$ cat src/rtl/tuner_pkg.sv
// Shared types for the ring tuner lock PHY family.
package tuner_pkg;

    localparam int LOCK2_STATE_W = 3;

    // Lock PHY state encoding; the numeric values are visible on o_lock_state.
    typedef enum logic [LOCK2_STATE_W-1:0] {
        LK2_IDLE  = 3'd0,
        LK2_INIT  = 3'd1,
        LK2_DONE  = 3'd2,
        LK2_TRACK = 3'd3,
        LK2_ERROR = 3'd4
    } tuner_phy_lock2_state_e;

endpackage

$ cat src/rtl/tuner_bb_step.sv
// One bang-bang step: classify a power sample against a deadzone around the
// target, move the heater code one step in the corrective direction and clamp
// it to [cfg_start, cfg_end]. Purely combinational.
module tuner_bb_step #(
    parameter int DAC_WIDTH = 8,
    parameter int ADC_WIDTH = 8,
    parameter int DZ_SIZE   = 4
) (
    input  logic [ADC_WIDTH-1:0] sample,
    input  logic [ADC_WIDTH-1:0] tgt,
    input  logic [DAC_WIDTH-1:0] code,
    input  logic [DAC_WIDTH:0]   step,
    input  logic [DAC_WIDTH-1:0] cfg_start,
    input  logic [DAC_WIDTH-1:0] cfg_end,
    output logic [DAC_WIDTH-1:0] next_code,
    output logic                 in_dz,
    output logic                 clamped
);

    localparam int AW1 = ADC_WIDTH + 1;
    localparam int DW2 = DAC_WIDTH + 2;
    localparam logic [AW1-1:0] ADC_MAX = {1'b0, {ADC_WIDTH{1'b1}}};
    localparam logic [AW1-1:0] DZ      = AW1'(DZ_SIZE);

    logic [AW1-1:0] tgt_ext_s;
    logic [AW1-1:0] sample_ext_s;
    logic [AW1-1:0] lo_bound_s;
    logic [AW1-1:0] hi_raw_s;
    logic [AW1-1:0] hi_bound_s;
    logic           lo_s;
    logic           hi_s;
    logic [DW2-1:0] code_ext_s;
    logic [DW2-1:0] step_ext_s;
    logic [DW2-1:0] start_ext_s;
    logic [DW2-1:0] end_ext_s;
    logic [DW2-1:0] sum_s;

    // Deadzone bounds saturate at 0 and ADC full scale so they never wrap.
    always_comb begin
        tgt_ext_s    = {1'b0, tgt};
        sample_ext_s = {1'b0, sample};
        hi_raw_s     = tgt_ext_s + DZ;
        if (tgt_ext_s >= DZ) begin
            lo_bound_s = tgt_ext_s - DZ;
        end else begin
            lo_bound_s = '0;
        end
        if (hi_raw_s > ADC_MAX) begin
            hi_bound_s = ADC_MAX;
        end else begin
            hi_bound_s = hi_raw_s;
        end
        lo_s  = (sample_ext_s < lo_bound_s);
        hi_s  = (sample_ext_s > hi_bound_s);
        in_dz = ~lo_s & ~hi_s;
    end

    // Low power raises the code, high power lowers it; a step that would
    // cross a bound (including from the bound itself) lands on it and flags.
    always_comb begin
        code_ext_s  = DW2'(code);
        step_ext_s  = DW2'(step);
        start_ext_s = DW2'(cfg_start);
        end_ext_s   = DW2'(cfg_end);
        sum_s       = code_ext_s + step_ext_s;
        next_code   = code;
        clamped     = 1'b0;
        if (lo_s) begin
            if (sum_s > end_ext_s) begin
                next_code = cfg_end;
                clamped   = 1'b1;
            end else begin
                next_code = DAC_WIDTH'(sum_s);
                clamped   = 1'b0;
            end
        end else if (hi_s) begin
            if (code_ext_s < (start_ext_s + step_ext_s)) begin
                next_code = cfg_start;
                clamped   = 1'b1;
            end else begin
                next_code = DAC_WIDTH'(code_ext_s - step_ext_s);
                clamped   = 1'b0;
            end
        end else begin
            next_code = code;
            clamped   = 1'b0;
        end
    end

endmodule

$ cat src/rtl/tuner_lock_track_phy.sv
// Ring lock PHY: acquires lock with coarse bang-bang steps, then tracks with
// fine steps, flagging ERROR on acquisition timeout or sustained clamping.
module tuner_lock_track_phy
    import tuner_pkg::*;
#(
    parameter int DAC_WIDTH      = 8,
    parameter int ADC_WIDTH      = 8,
    parameter int DZ_SIZE        = 4,
    parameter int STRIDE_WIDTH   = 3,
    parameter int LOCK_CNT_WIDTH = 4,
    parameter int TIMEOUT_WIDTH  = 12
) (
    input  logic                      i_clk,
    input  logic                      i_rst_n,
    input  logic [DAC_WIDTH-1:0]      i_cfg_ring_tune_start,
    input  logic [DAC_WIDTH-1:0]      i_cfg_ring_tune_end,
    input  logic [ADC_WIDTH-1:0]      i_cfg_ring_pwr_peak,
    input  logic [3:0]                i_cfg_ring_pwr_peak_ratio,
    input  logic [STRIDE_WIDTH-1:0]   i_cfg_stride_coarse,
    input  logic [STRIDE_WIDTH-1:0]   i_cfg_stride_fine,
    input  logic [LOCK_CNT_WIDTH-1:0] i_cfg_settle_cnt,
    input  logic [LOCK_CNT_WIDTH-1:0] i_cfg_sat_limit,
    input  logic [TIMEOUT_WIDTH-1:0]  i_cfg_timeout,
    input  logic                      i_pwr_detect_update,
    input  logic [ADC_WIDTH-1:0]      i_pwr_detect_val,
    output logic                      o_pwr_detect_active,
    output logic                      o_pwr_detect_refresh,
    output logic [DAC_WIDTH-1:0]      o_dig_ring_tune,
    input  logic                      i_dig_lock_trig_val,
    output logic                      o_dig_lock_trig_rdy,
    output logic                      o_dig_lock_done_val,
    input  logic                      i_dig_lock_done_rdy,
    input  logic                      i_dig_lock_track_val,
    output logic                      o_dig_lock_track_rdy,
    output logic                      o_lock_error,
    output logic [2:0]                o_lock_state
);

    localparam int LW = LOCK_CNT_WIDTH;
    localparam int TW = TIMEOUT_WIDTH;

    tuner_phy_lock2_state_e state_r, state_next_s;

    logic [DAC_WIDTH-1:0]  code_r;
    logic [ADC_WIDTH-1:0]  tgt_r;
    logic [LW-1:0]         settle_r;
    logic [LW-1:0]         sat_r;
    logic [TW-1:0]         sample_r;
    logic                  active_r, refresh_r, trig_rdy_r, done_val_r, track_rdy_r, error_r;
    logic                  active_d_s, refresh_d_s, trig_rdy_d_s, done_val_d_s, track_rdy_d_s, error_d_s;

    logic                  trig_fire_s, done_fire_s, apply_s;
    logic [STRIDE_WIDTH-1:0] stride_s;
    logic [DAC_WIDTH:0]    step_s;
    logic [ADC_WIDTH+3:0]  tgt_full_s;
    logic [ADC_WIDTH-1:0]  tgt_s;
    logic [DAC_WIDTH-1:0]  next_code_s;
    logic                  in_dz_s, clamped_s;
    logic [LW:0]           settle_inc_s, sat_inc_s;
    logic [TW:0]           sample_inc_s;
    logic                  lock_hit_s, timeout_hit_s, sat_hit_s;

    // Handshakes, active gear, step size, target and counter increments.
    always_comb begin
        trig_fire_s = i_dig_lock_trig_val & trig_rdy_r;
        done_fire_s = done_val_r & i_dig_lock_done_rdy;
        apply_s     = i_pwr_detect_update &
                      ((state_r == LK2_INIT) | ((state_r == LK2_TRACK) & i_dig_lock_track_val));
        if (state_r == LK2_TRACK) begin
            stride_s = i_cfg_stride_fine;
        end else begin
            stride_s = i_cfg_stride_coarse;
        end
        // Oversized strides give a step wider than any code range, so it always clamps.
        if (int'(stride_s) >= DAC_WIDTH) begin
            step_s = '1;
        end else begin
            step_s = (DAC_WIDTH+1)'(1) << stride_s;
        end
        tgt_full_s    = (ADC_WIDTH+4)'(i_cfg_ring_pwr_peak) * (ADC_WIDTH+4)'(i_cfg_ring_pwr_peak_ratio);
        tgt_s         = ADC_WIDTH'(tgt_full_s >> 4);
        settle_inc_s  = {1'b0, settle_r} + (LW+1)'(1);
        sat_inc_s     = {1'b0, sat_r} + (LW+1)'(1);
        sample_inc_s  = {1'b0, sample_r} + (TW+1)'(1);
        lock_hit_s    = in_dz_s & (settle_inc_s >= {1'b0, i_cfg_settle_cnt});
        timeout_hit_s = (sample_inc_s >= {1'b0, i_cfg_timeout});
        sat_hit_s     = clamped_s & (sat_inc_s >= {1'b0, i_cfg_sat_limit});
    end

    tuner_bb_step #(
        .DAC_WIDTH (DAC_WIDTH),
        .ADC_WIDTH (ADC_WIDTH),
        .DZ_SIZE   (DZ_SIZE)
    ) u_step (
        .sample    (i_pwr_detect_val),
        .tgt       (tgt_r),
        .code      (code_r),
        .step      (step_s),
        .cfg_start (i_cfg_ring_tune_start),
        .cfg_end   (i_cfg_ring_tune_end),
        .next_code (next_code_s),
        .in_dz     (in_dz_s),
        .clamped   (clamped_s)
    );

    // State register.
    always_ff @(posedge i_clk) begin
        if (!i_rst_n) begin
            state_r <= LK2_IDLE;
        end else begin
            state_r <= state_next_s;
        end
    end

    // Next-state logic; a re-trigger in DONE wins over the done handshake.
    always_comb begin
        state_next_s = state_r;
        case (state_r)
            LK2_IDLE: begin
                if (trig_fire_s) state_next_s = LK2_INIT;
                else             state_next_s = LK2_IDLE;
            end
            LK2_INIT: begin
                if (apply_s && lock_hit_s)                         state_next_s = LK2_DONE;
                else if (apply_s && (timeout_hit_s || sat_hit_s))  state_next_s = LK2_ERROR;
                else                                               state_next_s = LK2_INIT;
            end
            LK2_DONE: begin
                if (trig_fire_s)      state_next_s = LK2_INIT;
                else if (done_fire_s) state_next_s = LK2_TRACK;
                else                  state_next_s = LK2_DONE;
            end
            LK2_TRACK: begin
                if (apply_s && sat_hit_s)                                   state_next_s = LK2_ERROR;
                else if (!i_dig_lock_track_val && !i_pwr_detect_update)     state_next_s = LK2_IDLE;
                else                                                        state_next_s = LK2_TRACK;
            end
            LK2_ERROR: begin
                if (trig_fire_s) state_next_s = LK2_INIT;
                else             state_next_s = LK2_ERROR;
            end
            default: state_next_s = LK2_IDLE;
        endcase
    end

    // Output decode of the upcoming state so the outputs can be registered.
    always_comb begin
        active_d_s    = (state_next_s == LK2_INIT) | (state_next_s == LK2_TRACK);
        refresh_d_s   = (state_next_s == LK2_INIT) & (state_r != LK2_INIT);
        trig_rdy_d_s  = (state_next_s == LK2_IDLE) | (state_next_s == LK2_DONE) |
                        (state_next_s == LK2_ERROR);
        done_val_d_s  = (state_next_s == LK2_DONE);
        track_rdy_d_s = (state_next_s == LK2_TRACK);
        error_d_s     = (state_next_s == LK2_ERROR);
    end

    // Output registers.
    always_ff @(posedge i_clk) begin
        if (!i_rst_n) begin
            active_r    <= 1'b0;
            refresh_r   <= 1'b0;
            trig_rdy_r  <= 1'b1;
            done_val_r  <= 1'b0;
            track_rdy_r <= 1'b0;
            error_r     <= 1'b0;
        end else begin
            active_r    <= active_d_s;
            refresh_r   <= refresh_d_s;
            trig_rdy_r  <= trig_rdy_d_s;
            done_val_r  <= done_val_d_s;
            track_rdy_r <= track_rdy_d_s;
            error_r     <= error_d_s;
        end
    end

    // Heater code, target and counters: restart on INIT entry, step on applied samples.
    always_ff @(posedge i_clk) begin
        if (!i_rst_n) begin
            code_r   <= '0;
            tgt_r    <= '0;
            settle_r <= '0;
            sat_r    <= '0;
            sample_r <= '0;
        end else if ((state_next_s == LK2_INIT) && (state_r != LK2_INIT)) begin
            code_r   <= i_cfg_ring_tune_start;
            tgt_r    <= tgt_s;
            settle_r <= '0;
            sat_r    <= '0;
            sample_r <= '0;
        end else if (apply_s) begin
            code_r <= next_code_s;
            if (clamped_s) begin
                sat_r <= sat_inc_s[LW] ? '1 : sat_inc_s[LW-1:0];
            end else begin
                sat_r <= '0;
            end
            if (state_r == LK2_INIT) begin
                if (in_dz_s) begin
                    settle_r <= settle_inc_s[LW] ? '1 : settle_inc_s[LW-1:0];
                end else begin
                    settle_r <= '0;
                end
                sample_r <= sample_inc_s[TW] ? '1 : sample_inc_s[TW-1:0];
            end else begin
                settle_r <= settle_r;
                sample_r <= sample_r;
            end
        end else if ((state_r == LK2_DONE) && (state_next_s == LK2_TRACK)) begin
            sat_r <= '0;
        end else begin
            code_r <= code_r;
        end
    end

    assign o_pwr_detect_active  = active_r;
    assign o_pwr_detect_refresh = refresh_r;
    assign o_dig_ring_tune      = code_r;
    assign o_dig_lock_trig_rdy  = trig_rdy_r;
    assign o_dig_lock_done_val  = done_val_r;
    assign o_dig_lock_track_rdy = track_rdy_r;
    assign o_lock_error         = error_r;
    assign o_lock_state         = state_r;

endmodule
$ cat config.mk
export PLATFORM = asap7
export DESIGN_NAME = tuner_lock_track_phy
export DESIGN_NICKNAME = d
export VERILOG_FILES = /design/src/rtl/tuner_pkg.sv /design/src/rtl/tuner_bb_step.sv /design/src/rtl/tuner_lock_track_phy.sv
export SDC_FILE = /design/constraint.sdc
export NUM_CORES = 1
export LEC_CHECK = 0
export BUFFER_PORTS_ARGS = -buffer_cell BUFx2_ASAP7_75t_R
export CAP_MARGIN = 25
export CELL_PAD_IN_SITES_DETAIL_PLACEMENT = 0
export CELL_PAD_IN_SITES_GLOBAL_PLACEMENT = 1
export CORE_UTILIZATION = 30
export CORNER = WC
export DETAILED_ROUTE_END_ITERATION = 10
export PLACE_DENSITY = 0.63
export SYNTH_ARGS = -nofsm -noshare
export SYNTH_HDL_FRONTEND = slang
export SYNTH_SLANG_ARGS = --single-unit
$ cat constraint.sdc
# times in ps, capacitances in fF
create_clock -name i_clk -period 2940 [get_ports i_clk]
set_input_delay 735 -clock i_clk [delete_from_list [all_inputs] [get_ports i_clk]]
set_output_delay 735 -clock i_clk [all_outputs]
set_load 2 [all_outputs]
# After elaboration in Yosys (flattened, before gate mapping)
# Index checks and enable logic that the tools add are counted.
totals:
  elab_cells: 101
  mem_count: 0
  romBits: 0
  ramBits: 0
  latchBits: 0
  out_inout_bits: 17
  regBits: 45
  input_bits: 68
classes:
  mul: 1
  n_eq_ne: 9
  div: 0
  n_lt_le_gt_ge: 9
  shift: 1
  n_reduce_logical: 17
  addsub: 8
  bitwise_logic: 15
  muxes: 29
op_table:
  columns: ["operator", "count"]
  rows:
  - ["two-way mux 8 bit", 6]
  - ["two-way mux 4 bit", 6]
  - ["adder 8 x 9 -> 10 bit", 2]
  - ["two-way mux 9 bit", 2]
  - ["two-way mux 3 bit", 5]
  - ["one-hot mux 3 bit (5 select lines)", 1]
  - ["adder 12 x 1 -> 13 bit (second input constant)", 1]
  - [">= comparator 13 x 12 -> 1 bit", 1]
  - ["equality test 3 x 2 -> 1 bit (second input constant)", 4]
  - ["multiplier 8 x 4 -> 12 bit", 1]
  - ["two-way mux 12 bit", 1]
  - ["adder 4 x 1 -> 5 bit (second input constant)", 2]
  - [">= comparator 5 x 4 -> 1 bit", 2]
  - ["greater-than comparator 10 x 8 -> 1 bit", 1]
  - ["less-than comparator 8 x 10 -> 1 bit", 1]
  - ["adder 8 x 3 -> 9 bit (second input constant)", 1]
  - ["greater-than comparator 8 x 9 -> 1 bit", 1]
  - ["greater-than comparator 9 x 8 -> 1 bit (second input constant)", 1]
  - ["less-than comparator 8 x 9 -> 1 bit", 1]
  - ["<< shifter 1 x 3 -> 9 bit (first input constant)", 1]
  - ["subtractor 8 x 3 -> 9 bit (second input constant)", 1]
  - ["bitwise AND 1 bit", 8]
  - [">= comparator 8 x 3 -> 1 bit (second input constant)", 1]
  - ["subtractor 8 bit", 1]
  - ["other kinds (15)", 37]

# Logic depth before layout (Yosys ltp)
# Gate-level depths: netlist of run 1.
depth:
  word_depth: 18
  mapped_depth: 21

# Cells and area by module
# A second synthesis of run 1 with hierarchy kept.
hier_totals:
  hier_cells: 805
  hier_area_um2: 91.154
by_module_without_submodules:
  columns: ["mod", "seq_area_each_um2", "instances", "area_per_inst_um2", "cells_per_inst"]
  rows:
  - ["tuner_lock_track_phy", 12.539, 1, 54.748, 478]
  - ["tuner_bb_step", 0.000, 1, 36.406, 327]

# Worst setup path before layout of run 1
# OpenSTA, ideal clock, no wires.
synth_path:
  path_kind: "input-to-reg"
  start: "in i_cfg_stride_fine[0]"
  end: "reg code_r[0], in the netlist o_dig_ring_tune[0]"
  cell_stages: 19
  t_arrival_ps: 1599.0
  path_slack_ps: 1332.5
  required_ps: 2931.5
  path_cell_list: "INVx1 OR4x1 AND2x2 OR3x1 INVx1 FAx1 NOR2x1 OR2x2 NAND3x1 AO211x2 AO32x1 OA21x2 MAJx2 AOI221x1 NAND2x1 AO21x1 OR4x1 AO32x1 BUFx2"
synth_between:
  elab_chain_len: 17
  elab_cells_between_ends: 30
  classes_between: "add/sub: 3; order compare: 2; eq/ne: 1; shift: 1; mux: 15; bitwise: 1; reduce/logical: 7"
synth_rtl:
  columns: ["element", "line_no", "text"]
  rows:
  - ["start: declaration", "tuner_lock_track_phy.sv:20", "input logic [STRIDE_WIDTH-1:0] i_cfg_stride_fine,"]
  - ["two-way mux 3 bit *", "tuner_lock_track_phy.sv:69", "if (state_r == LK2_TRACK) begin"]
  - ["<< shifter 1 x 3 -> 9 bit *", "tuner_lock_track_phy.sv:78", "step_s = (DAC_WIDTH+1)'(1) << stride_s;"]
  - ["adder 8 x 9 -> 10 bit", "tuner_bb_step.sv:77", "if (code_ext_s < (start_ext_s + step_ext_s)) begin"]
  - ["less-than comparator 8 x 10 -> 1 bit", "tuner_bb_step.sv:77", null]
  - ["two-way mux 1 bit", "tuner_bb_step.sv:77", null]
  - ["two-way mux 1 bit", "tuner_bb_step.sv:76", "end else if (hi_s) begin"]
  - ["two-way mux 1 bit", "tuner_bb_step.sv:68", "if (lo_s) begin"]
  - ["bitwise AND 1 bit", "tuner_lock_track_phy.sv:87", "sat_hit_s = clamped_s & (sat_inc_s >= {1'b0, i_cfg_sat_limit});"]
  - ["logical OR 1 bit", "tuner_lock_track_phy.sv:125", "else if (apply_s && (timeout_hit_s || sat_hit_s)) state_next_s = LK2_ERROR;"]
  - ["logical AND 1 bit", "tuner_lock_track_phy.sv:125", null]
  - ["two-way mux 3 bit", "tuner_lock_track_phy.sv:125", null]
  - ["two-way mux 3 bit", "tuner_lock_track_phy.sv:124", "if (apply_s && lock_hit_s) state_next_s = LK2_DONE;"]
  - ["one-hot mux 3 bit (5 select lines)", "tuner_lock_track_phy.sv:118", "case (state_r)"]
  - ["equality test 3 x 1 -> 1 bit", "tuner_lock_track_phy.sv:184", "end else if ((state_next_s == LK2_INIT) && (state_r != LK2_INIT)) begin"]
  - ["logical AND 1 bit", "tuner_lock_track_phy.sv:184", null]
  - ["nonzero test 3 bit (no source line) / nonzero test 2 bit (equally long branches)", null, null]
  - ["AND reduction 2 bit (no source line)", null, null]
  - ["end signal: assignment", "tuner_lock_track_phy.sv:185", "code_r <= i_cfg_ring_tune_start;"]
  - ["end signal: assignment", "tuner_lock_track_phy.sv:191", "code_r <= next_code_s;"]
  - ["end signal: assignment", "tuner_lock_track_phy.sv:211", "code_r <= code_r;"]
  - ["end: declaration", "tuner_lock_track_phy.sv:44", "logic [DAC_WIDTH-1:0] code_r;"]
# Mark *: on every way between the ends. The rest lies on a longest branch, timed or not. The select of a mux whose other input is x is not followed.
# A chain may end at the register's enable or synchronous reset.

# Final worst setup path of run 1
layout_path:
  start: "in i_cfg_stride_fine[2]"
  end: "reg code_r[4], in the netlist o_dig_ring_tune[4]"
# The elaborated chain is that of the path after synthesis.

==> results of run 1 <==
==> layout make-up <==
| type | instances | share of cell area [%] |
|---|---|---|
| clock inverters | 3 | 0.544 |
| well taps | 128 | 3.76 |
| clock buffers | 5 | 0.515 |
| repair buffers | 87 | 6.40 |
| inverters | 105 | 4.69 |
| flip-flops and latches | 43 | 12.6 |
| multi-input cells | 619 | 71.4 |
==> sequential cells by signal, indices dropped and copies added (netlist names) <==
signal and cells:
sat_r 4, tgt_r 8, o_dig_lock_trig_rdy 1, settle_r 4, o_dig_ring_tune 8, o_pwr_detect_refresh 1, o_lock_state 2, o_dig_lock_track_rdy 1
o_lock_error 1, sample_r 12, o_dig_lock_done_val 1
==> Yosys cell counts, drive strengths merged, types with 14 or more instances <==
cell / count / share of area [%]
AND2: 66 / 6.3
AND3: 45 / 4.2
AO21: 48 / 4.5
AO32: 14 / 1.8
BUF: 58 / 5.1
DFFHQN: 43 / 14
FA: 21 / 4.6
INV: 105 / 5.0
MAJ: 18 / 2.5
NAND2: 36 / 3.4
NOR2: 21 / 2.0
OA21: 58 / 6.4
OA211: 37 / 4.7
OAI21: 26 / 3.3
OR2: 18 / 1.7
OR3: 52 / 4.9
XNOR2: 33 / 5.8
==> metrics by stage <==
step	total power, mW	cell area [µm²]	hold slack [ps]	std cells
finish	0.0599	99.2	98.2	990
global route	0.0625	99.2	104	990
CTS	0.0604	99.2	101	990
detailed placement	0.0517	98.1	99.6	982
global placement	0.0517	98.1	99.6	982
floorplan	0.0469	92.8	85.6	825
==> power groups by stage <==
stage          Combinational, mW  Clock [mW]  Sequential (mW)
2_1_floorplan             0.0302           0           0.0167
3_3_place_gp              0.0340           0           0.0177
3_5_place_dp              0.0340           0           0.0177
4_1_cts                   0.0341     0.00925           0.0171
5_1_grt                   0.0356     0.00968           0.0172
6_report                  0.0339     0.00901           0.0171
==> worst min-delay path by stage <==
stage                                     to  slack, ps  cells past startpoint          startpoint
after floorplan           o_dig_ring_tune[6]         86                      1  o_dig_ring_tune[6]
after global placement           sample_r[5]        100                      1         sample_r[5]
after detailed placement         sample_r[5]        100                      1         sample_r[5]
after CTS                        sample_r[5]        101                      1         sample_r[5]
after global routing             sample_r[5]        104                      1         sample_r[5]
final                            sample_r[5]         98                      1         sample_r[5]
==> routing by layer <==
layer  wire, µm  track usage (%)  part of all wire (%)  up-vias
M3         1120             14.4                    49      350
M2          941             16.7                    41     4163
M4          147             1.52                   6.4       55
M1            -                -                     -     2962
M5           74             1.82                   3.2        0
M6            0                0                     0        0
M7            0                0                     0        -
==> kinds of logic (layout without fill, tap and decap cells) <==
family / count (synthesis) / count (layout) / share of synthesized area (%)
AO/OA/AOI/OAI: 270 / 270 / 35.9
buffers and inverters: 163 / 200 / 10.1
flip-flops: 43 / 43 / 13.5
XOR/XNOR: 36 / 36 / 6.27
adder cells (fa/ha/maj): 39 / 39 / 7.16
AND/OR/NAND/NOR: 274 / 274 / 27.0
==> results by group, run 1 <==
Clocking
  – Bufs on Longest Clock Path: 2
  – # H-tree levels: 2
  – # clock sinks: 43
  – CTS buffer count: 5
  – Post-CTS setup repair buffer count: 0
  – CTS Root Buffer Type: BUFx4_ASAP7_75t_R
  – Worst-path clk slew: 50 ps
  – Clock tree from TritonCTS: built
  – Post-CTS resize count: 0
  – Number of hold buffers added after cts: 0
  – Worst-skew pair later-pin latency: 90 ps

STA
  – Max Clock Skew: 8.07 ps
  – Slew of the pin with the lowest slew margin: 201 ps
  – Max-slew violation count: 0
  – Final hold vios: 0
  – Period utilization: 57.3%
  – RSZ-0062 raised after global routing: no
  – Post-layout min period: 1685 ps
  – Top achievable clock speed: 593 MHz
  – Tightest slew margin relative to the limit: 37.3%
  – TNS Setup: 0 ps
  – Final critical-path setup slack: 1255 ps
  – Final setup violation count: 0

Floorplan
  – Number of I/O pins: 85
  – Initial cell density of the core: 30.6%
  – Row cnt: 64
  – X dimension of the die: 19.6 µm
  – Full die area: 384 µm²
  – Die height: 19.6 µm
  – Floorplan core area: 303 µm²

Worst setup path
  – CP Cell Sequence: BUFx2 -> INVx1 -> OR4x1 -> NAND2x1 -> OR3x1 -> INVx1 -> FAx1 -> AOI21x1 -> OR3x1 -> NAND3x1 -> AO211x2 -> AOI211x1 -> OR3x1 -> AOI22x1 -> AOI221x1 -> NAND2x1 -> AOI211x1 -> OA211x2 -> OAI22x1
  – Start of the worst register-to-register path: o_lock_error
  – Delay of the slowest critical-path stage: 102 ps
  – Register-to-register setup slack: 1701 ps
  – Startpoint kind of the worst setup timing path: input port
  – Slowest-stage cell, CP: NAND2x1_ASAP7_75t_R
  – Data required, critical path: 3006 ps
  – End of the critical path: o_dig_ring_tune[4]
  – Crit path capture type: register
  – Worst-case reg-to-reg path depth: 18
  – Critical Path Start: i_cfg_stride_fine[2]
  – Cell with the most instances on the worst path: OR3x1_ASAP7_75t_R
  – Data arrival time of the worst path: 1752 ps
  – Buffer and inverter count on the worst path: 3
  – Largest delay share family, worst path: simple AND/OR/NAND/NOR gates
  – Number of gates on the worst path with buffers counted: 19
  – Largest fanout of any net on the critical path: 11
  – Type of the setup path with the least slack: input port to register
  – Destination of the worst register-to-register timing path: o_dig_ring_tune[4]

Synth
  – Most frequently used flop master after synthesis: DFFHQNx1_ASAP7_75t_R
  – Sequential fraction of the synthesis area: 13.5%
  – Share of synthesized registers carrying an async set or reset: 0%
  – Count of distinct cell types in the synthesized netlist: 48
  – Number of nets in the synthesized netlist: 914
  – Count of yosys warnings during synthesis: 1
  – Syn_area_per_cell: 0.112 µm²
  – Synth Register Bits: 43
  – Cells after synthesis: 825
  – Post-Synthesis Cell Area: 92.8 µm²

Global route
  – Grt total ovfl: 0
  – Number of global-route vias before repair: 6877
  – First-pass GRT wire length: 3530 µm
  – GRT Resource Usage Total: 7.10%
  – Largest net degree at the start of global routing: 24

Final layout
  – Fillers: 1549
  – Fraction of layout instances using a drive strength above 1: 41.4%
  – Number of diodes: 0
  – Reg area: 12.5 µm²
  – Total Nets Final: 950
  – Core utilization of the finished layout: 32.7%
  – Most frequent standard cell in the layout excluding fill and tap cells: INVx1_ASAP7_75t_R
  – Area added between synthesis and finish: 6.85%
  – Area occupied by multi-input gates: 70.8 µm²
  – Most frequent cells in the layout: INVx1_ASAP7_75t_R, BUFx2_ASAP7_75t_R, AND2x2_ASAP7_75t_R

Detailed routing
  – Via count: 7530
  – Residual DRC: 0
  – Length of the first detailed-routing pass in iterations: 4
  – Number of nets still failing antenna checks after routing: 0
  – Number of vias per cell: 7.61
  – Wire length per cell: 2.30 µm
  – Drt total wl: 2280 µm
  – First DRT Iteration DRCs: 219

Outcome
  – Run status: completed

Place
  – Worst Setup Slack post-DPL: 1170 ps
  – Sum of net half-perimeters after detailed placement: 1840 µm
  – IO buf count: 84
  – Weighted congestion reported at the end of routability-driven placement: 0.565

Power and ir drop
  – Sw frac: 40.7%
  – P per Cell Area: 604 nW/µm²
  – Comb power frac: 56.5%
  – Net Sw Power: 24.4 µW
  – Sequential cell fraction of total power: 28.5%
  – Internal power contribution: 34.4 µW
  – Worst IR drop on VDD: 0.231 mV
  – Clock network fraction of design power: 15.0%
  – Leakage power: 1130 nW

Run
  – Number of max-capacitance violations reported: 0

Worst hold path
  – Path class of the lowest-slack min-delay path: register to register
No activity file was read; power rests on OpenSTA's default activity.
==> run 2, diff against run 1 <==
==> constraint.sdc (replaced) <==
# times in ps, capacitances in fF
create_clock -name i_clk -period 1630 [get_ports i_clk]
set_input_delay 407.5 -clock i_clk [delete_from_list [all_inputs] [get_ports i_clk]]
set_output_delay 407.5 -clock i_clk [all_outputs]
set_load 2 [all_outputs]
==> run 2 against run 1 <==
Worst hold slack gained 0.37 ps. Global-route usage barely moved. Clock power rose by 79%. Sequential cell count stayed put. Wire length down 0.53%. Die area unchanged. First-iteration DRC count increased by 4.1%. Register-to-register slack worse by 1300 ps. Utilization is the same. Combinational power increased by 78%. Clock skew grew 1.0 ps. Largest power group unchanged.
==> results by group, run 2 (synthesized netlist as in run 1, its figures left out) <==
Outcome
  – Run status: completed

Final layout
  – Total Nets Final: 950
  – Final instance area: 99.2 µm²
  – Area added between synthesis and finish: 6.85%
  – Number of diodes: 0
  – Number of flip-flops under the largest register name: 12
  – Most frequent standard cell in the layout excluding fill and tap cells: INVx1_ASAP7_75t_R
  – Most frequent cells in the layout: INVx1_ASAP7_75t_R, BUFx2_ASAP7_75t_R, AND2x2_ASAP7_75t_R
  – Fillers: 1498
  – Largest Register: sample_r
  – Fraction of layout instances using a drive strength above 1: 41.4%

Power and ir drop
  – Worst IR drop on VDD: 0.434 mV
  – P per Cell Area: 1080 nW/µm²
  – Leakage power: 1130 nW

Worst setup path
  – Crit path capture type: register
  – Delay of the slowest critical-path stage: 102 ps
  – Slowest-stage cell, CP: NAND2x1_ASAP7_75t_R
  – Data required, critical path: 1696 ps
  – Buffer and inverter count on the worst path: 3
  – Worst-case reg-to-reg path depth: 18
  – Start of the worst register-to-register path: o_lock_error
  – Destination of the worst register-to-register timing path: o_dig_ring_tune[4]
  – Cell with the most instances on the worst path: OR3x1_ASAP7_75t_R
  – Largest fanout of any net on the critical path: 11
  – Largest delay share family, worst path: simple AND/OR/NAND/NOR gates
  – Data arrival time of the worst path: 1426 ps
  – Type of the setup path with the least slack: input port to register
  – CP Cell Sequence: BUFx2 -> INVx1 -> OR4x1 -> NAND2x1 -> OR3x1 -> INVx1 -> FAx1 -> AOI21x1 -> OR3x1 -> NAND3x1 -> AO211x2 -> AOI211x1 -> OR3x1 -> AOI22x1 -> AOI221x1 -> NAND2x1 -> AOI211x1 -> OA211x2 -> OAI22x1
  – Startpoint kind of the worst setup timing path: input port
  – Register-to-register setup slack: 384 ps

STA
  – Post-layout min period: 1361 ps
  – TNS Setup: 0 ps
  – Worst slack on hold paths: 98.6 ps
  – Final critical-path setup slack: 269 ps
  – Slew of the pin with the lowest slew margin: 195 ps
  – Max-slew violation count: 0
  – RSZ-0062 raised after global routing: no
  – Max Clock Skew: 9.10 ps
  – Tightest slew margin relative to the limit: 38.9%
  – Period utilization: 83.5%
  – Top achievable clock speed: 735 MHz
  – Final hold vios: 0
  – Final setup violation count: 0

Detailed routing
  – Number of nets still failing antenna checks after routing: 0
  – M4 wirelength from detailed routing: 150 µm
  – Drt total wl: 2270 µm
  – First DRT Iteration DRCs: 228
  – Wire length per cell: 2.29 µm
  – Via count: 7543
  – Sum of routed wire segments on M2: 920 µm
  – M3 Routed Length: 1130 µm
  – Length of the first detailed-routing pass in iterations: 5
  – Number of vias per cell: 7.62
  – Residual DRC: 0

Worst hold path
  – Path class of the lowest-slack min-delay path: register to register
  – Number of instances on the worst hold path: 1
  – Startpoint of the most critical hold path: sample_r[5]
  – Worst hold endpoint: sample_r[5]

Clocking
  – Worst-skew pair later-pin latency: 91 ps
  – Worst-path clk slew: 51 ps
  – # H-tree levels: 2
  – Post-CTS resize count: 0
  – Post-CTS setup repair buffer count: 0
  – # clock sinks: 43
  – Number of hold buffers added after cts: 0
  – Clock tree from TritonCTS: built
  – CTS buffer count: 5
  – Bufs on Longest Clock Path: 2
  – CTS Root Buffer Type: BUFx4_ASAP7_75t_R

Run
  – Number of max-capacitance violations reported: 0

Floorplan
  – Full die area: 384 µm²
  – Row cnt: 64
  – Die height: 19.6 µm
  – Initial cell density of the core: 30.6%
  – Floorplan core area: 303 µm²
  – X dimension of the die: 19.6 µm
  – Number of I/O pins: 85

Global route
  – First-pass GRT wire length: 3560 µm
  – Largest net degree at the start of global routing: 24
  – Grt total ovfl: 0
  – GRT Resource Usage Total: 7.11%
  – Number of global-route vias before repair: 6935

Place
  – Worst Setup Slack post-DPL: 184 ps
  – IO buf count: 84
  – Post-DP Area: 98.1 µm²
  – Weighted congestion reported at the end of routability-driven placement: 0.568
  – Sum of net half-perimeters after detailed placement: 1850 µm
## run 2: cell counts in the layout (fill, tap and decap cells not counted)
No cell type changed its count.
## run 2: worst max-delay path by stage
stage	start	end	slack, ps	cells after the start
detailed placement	i_cfg_stride_fine[2]	o_dig_ring_tune[4]	184	19
global route	i_cfg_stride_fine[2]	o_dig_ring_tune[2]	234	19
floorplan	i_cfg_stride_fine[0]	o_dig_ring_tune[0]	350	19
global placement	i_cfg_stride_fine[2]	o_dig_ring_tune[4]	204	19
CTS	i_cfg_stride_fine[2]	o_dig_ring_tune[4]	283	19
finish	i_cfg_stride_fine[2]	o_dig_ring_tune[4]	269	19
## run 2: per-stage QoR
step | total power [mW] | std cells | utilization [%]
finish | 0.107 | 990 | 32.7
detailed placement | 0.0923 | 982 | 32.4
CTS | 0.108 | 990 | 32.7
global route | 0.112 | 990 | 32.7
floorplan | 0.0836 | 825 | -
global placement | 0.0923 | 982 | 32.4
## run 2: layout make-up
class / count / area [µm²] / share of cell area [%]
multi-input combinational: 619 / 70.8 / 71.4
timing repair buffer: 87 / 6.34 / 6.40
tap: 128 / 3.73 / 3.76
clock inverter: 3 / 0.539 / 0.544
clock buffer: 5 / 0.510 / 0.515
sequential: 43 / 12.5 / 12.6
inverter: 105 / 4.65 / 4.69
## run 2: where the power goes
group | switching [mW] | leakage (nW) | internal, mW
Clock | 0.0106 | 14.0 | 0.00548
Sequential | 0.00339 | 113 | 0.0272
Combinational | 0.0300 | 1000 | 0.0294
## run 2: routing by layer
metal	part of all wire [%]	global-route usage [%]
M2	41	16.5
M3	50	14.7
M4	6.6	1.43
M5	3.2	1.73
M6	0	0
M7	0	0
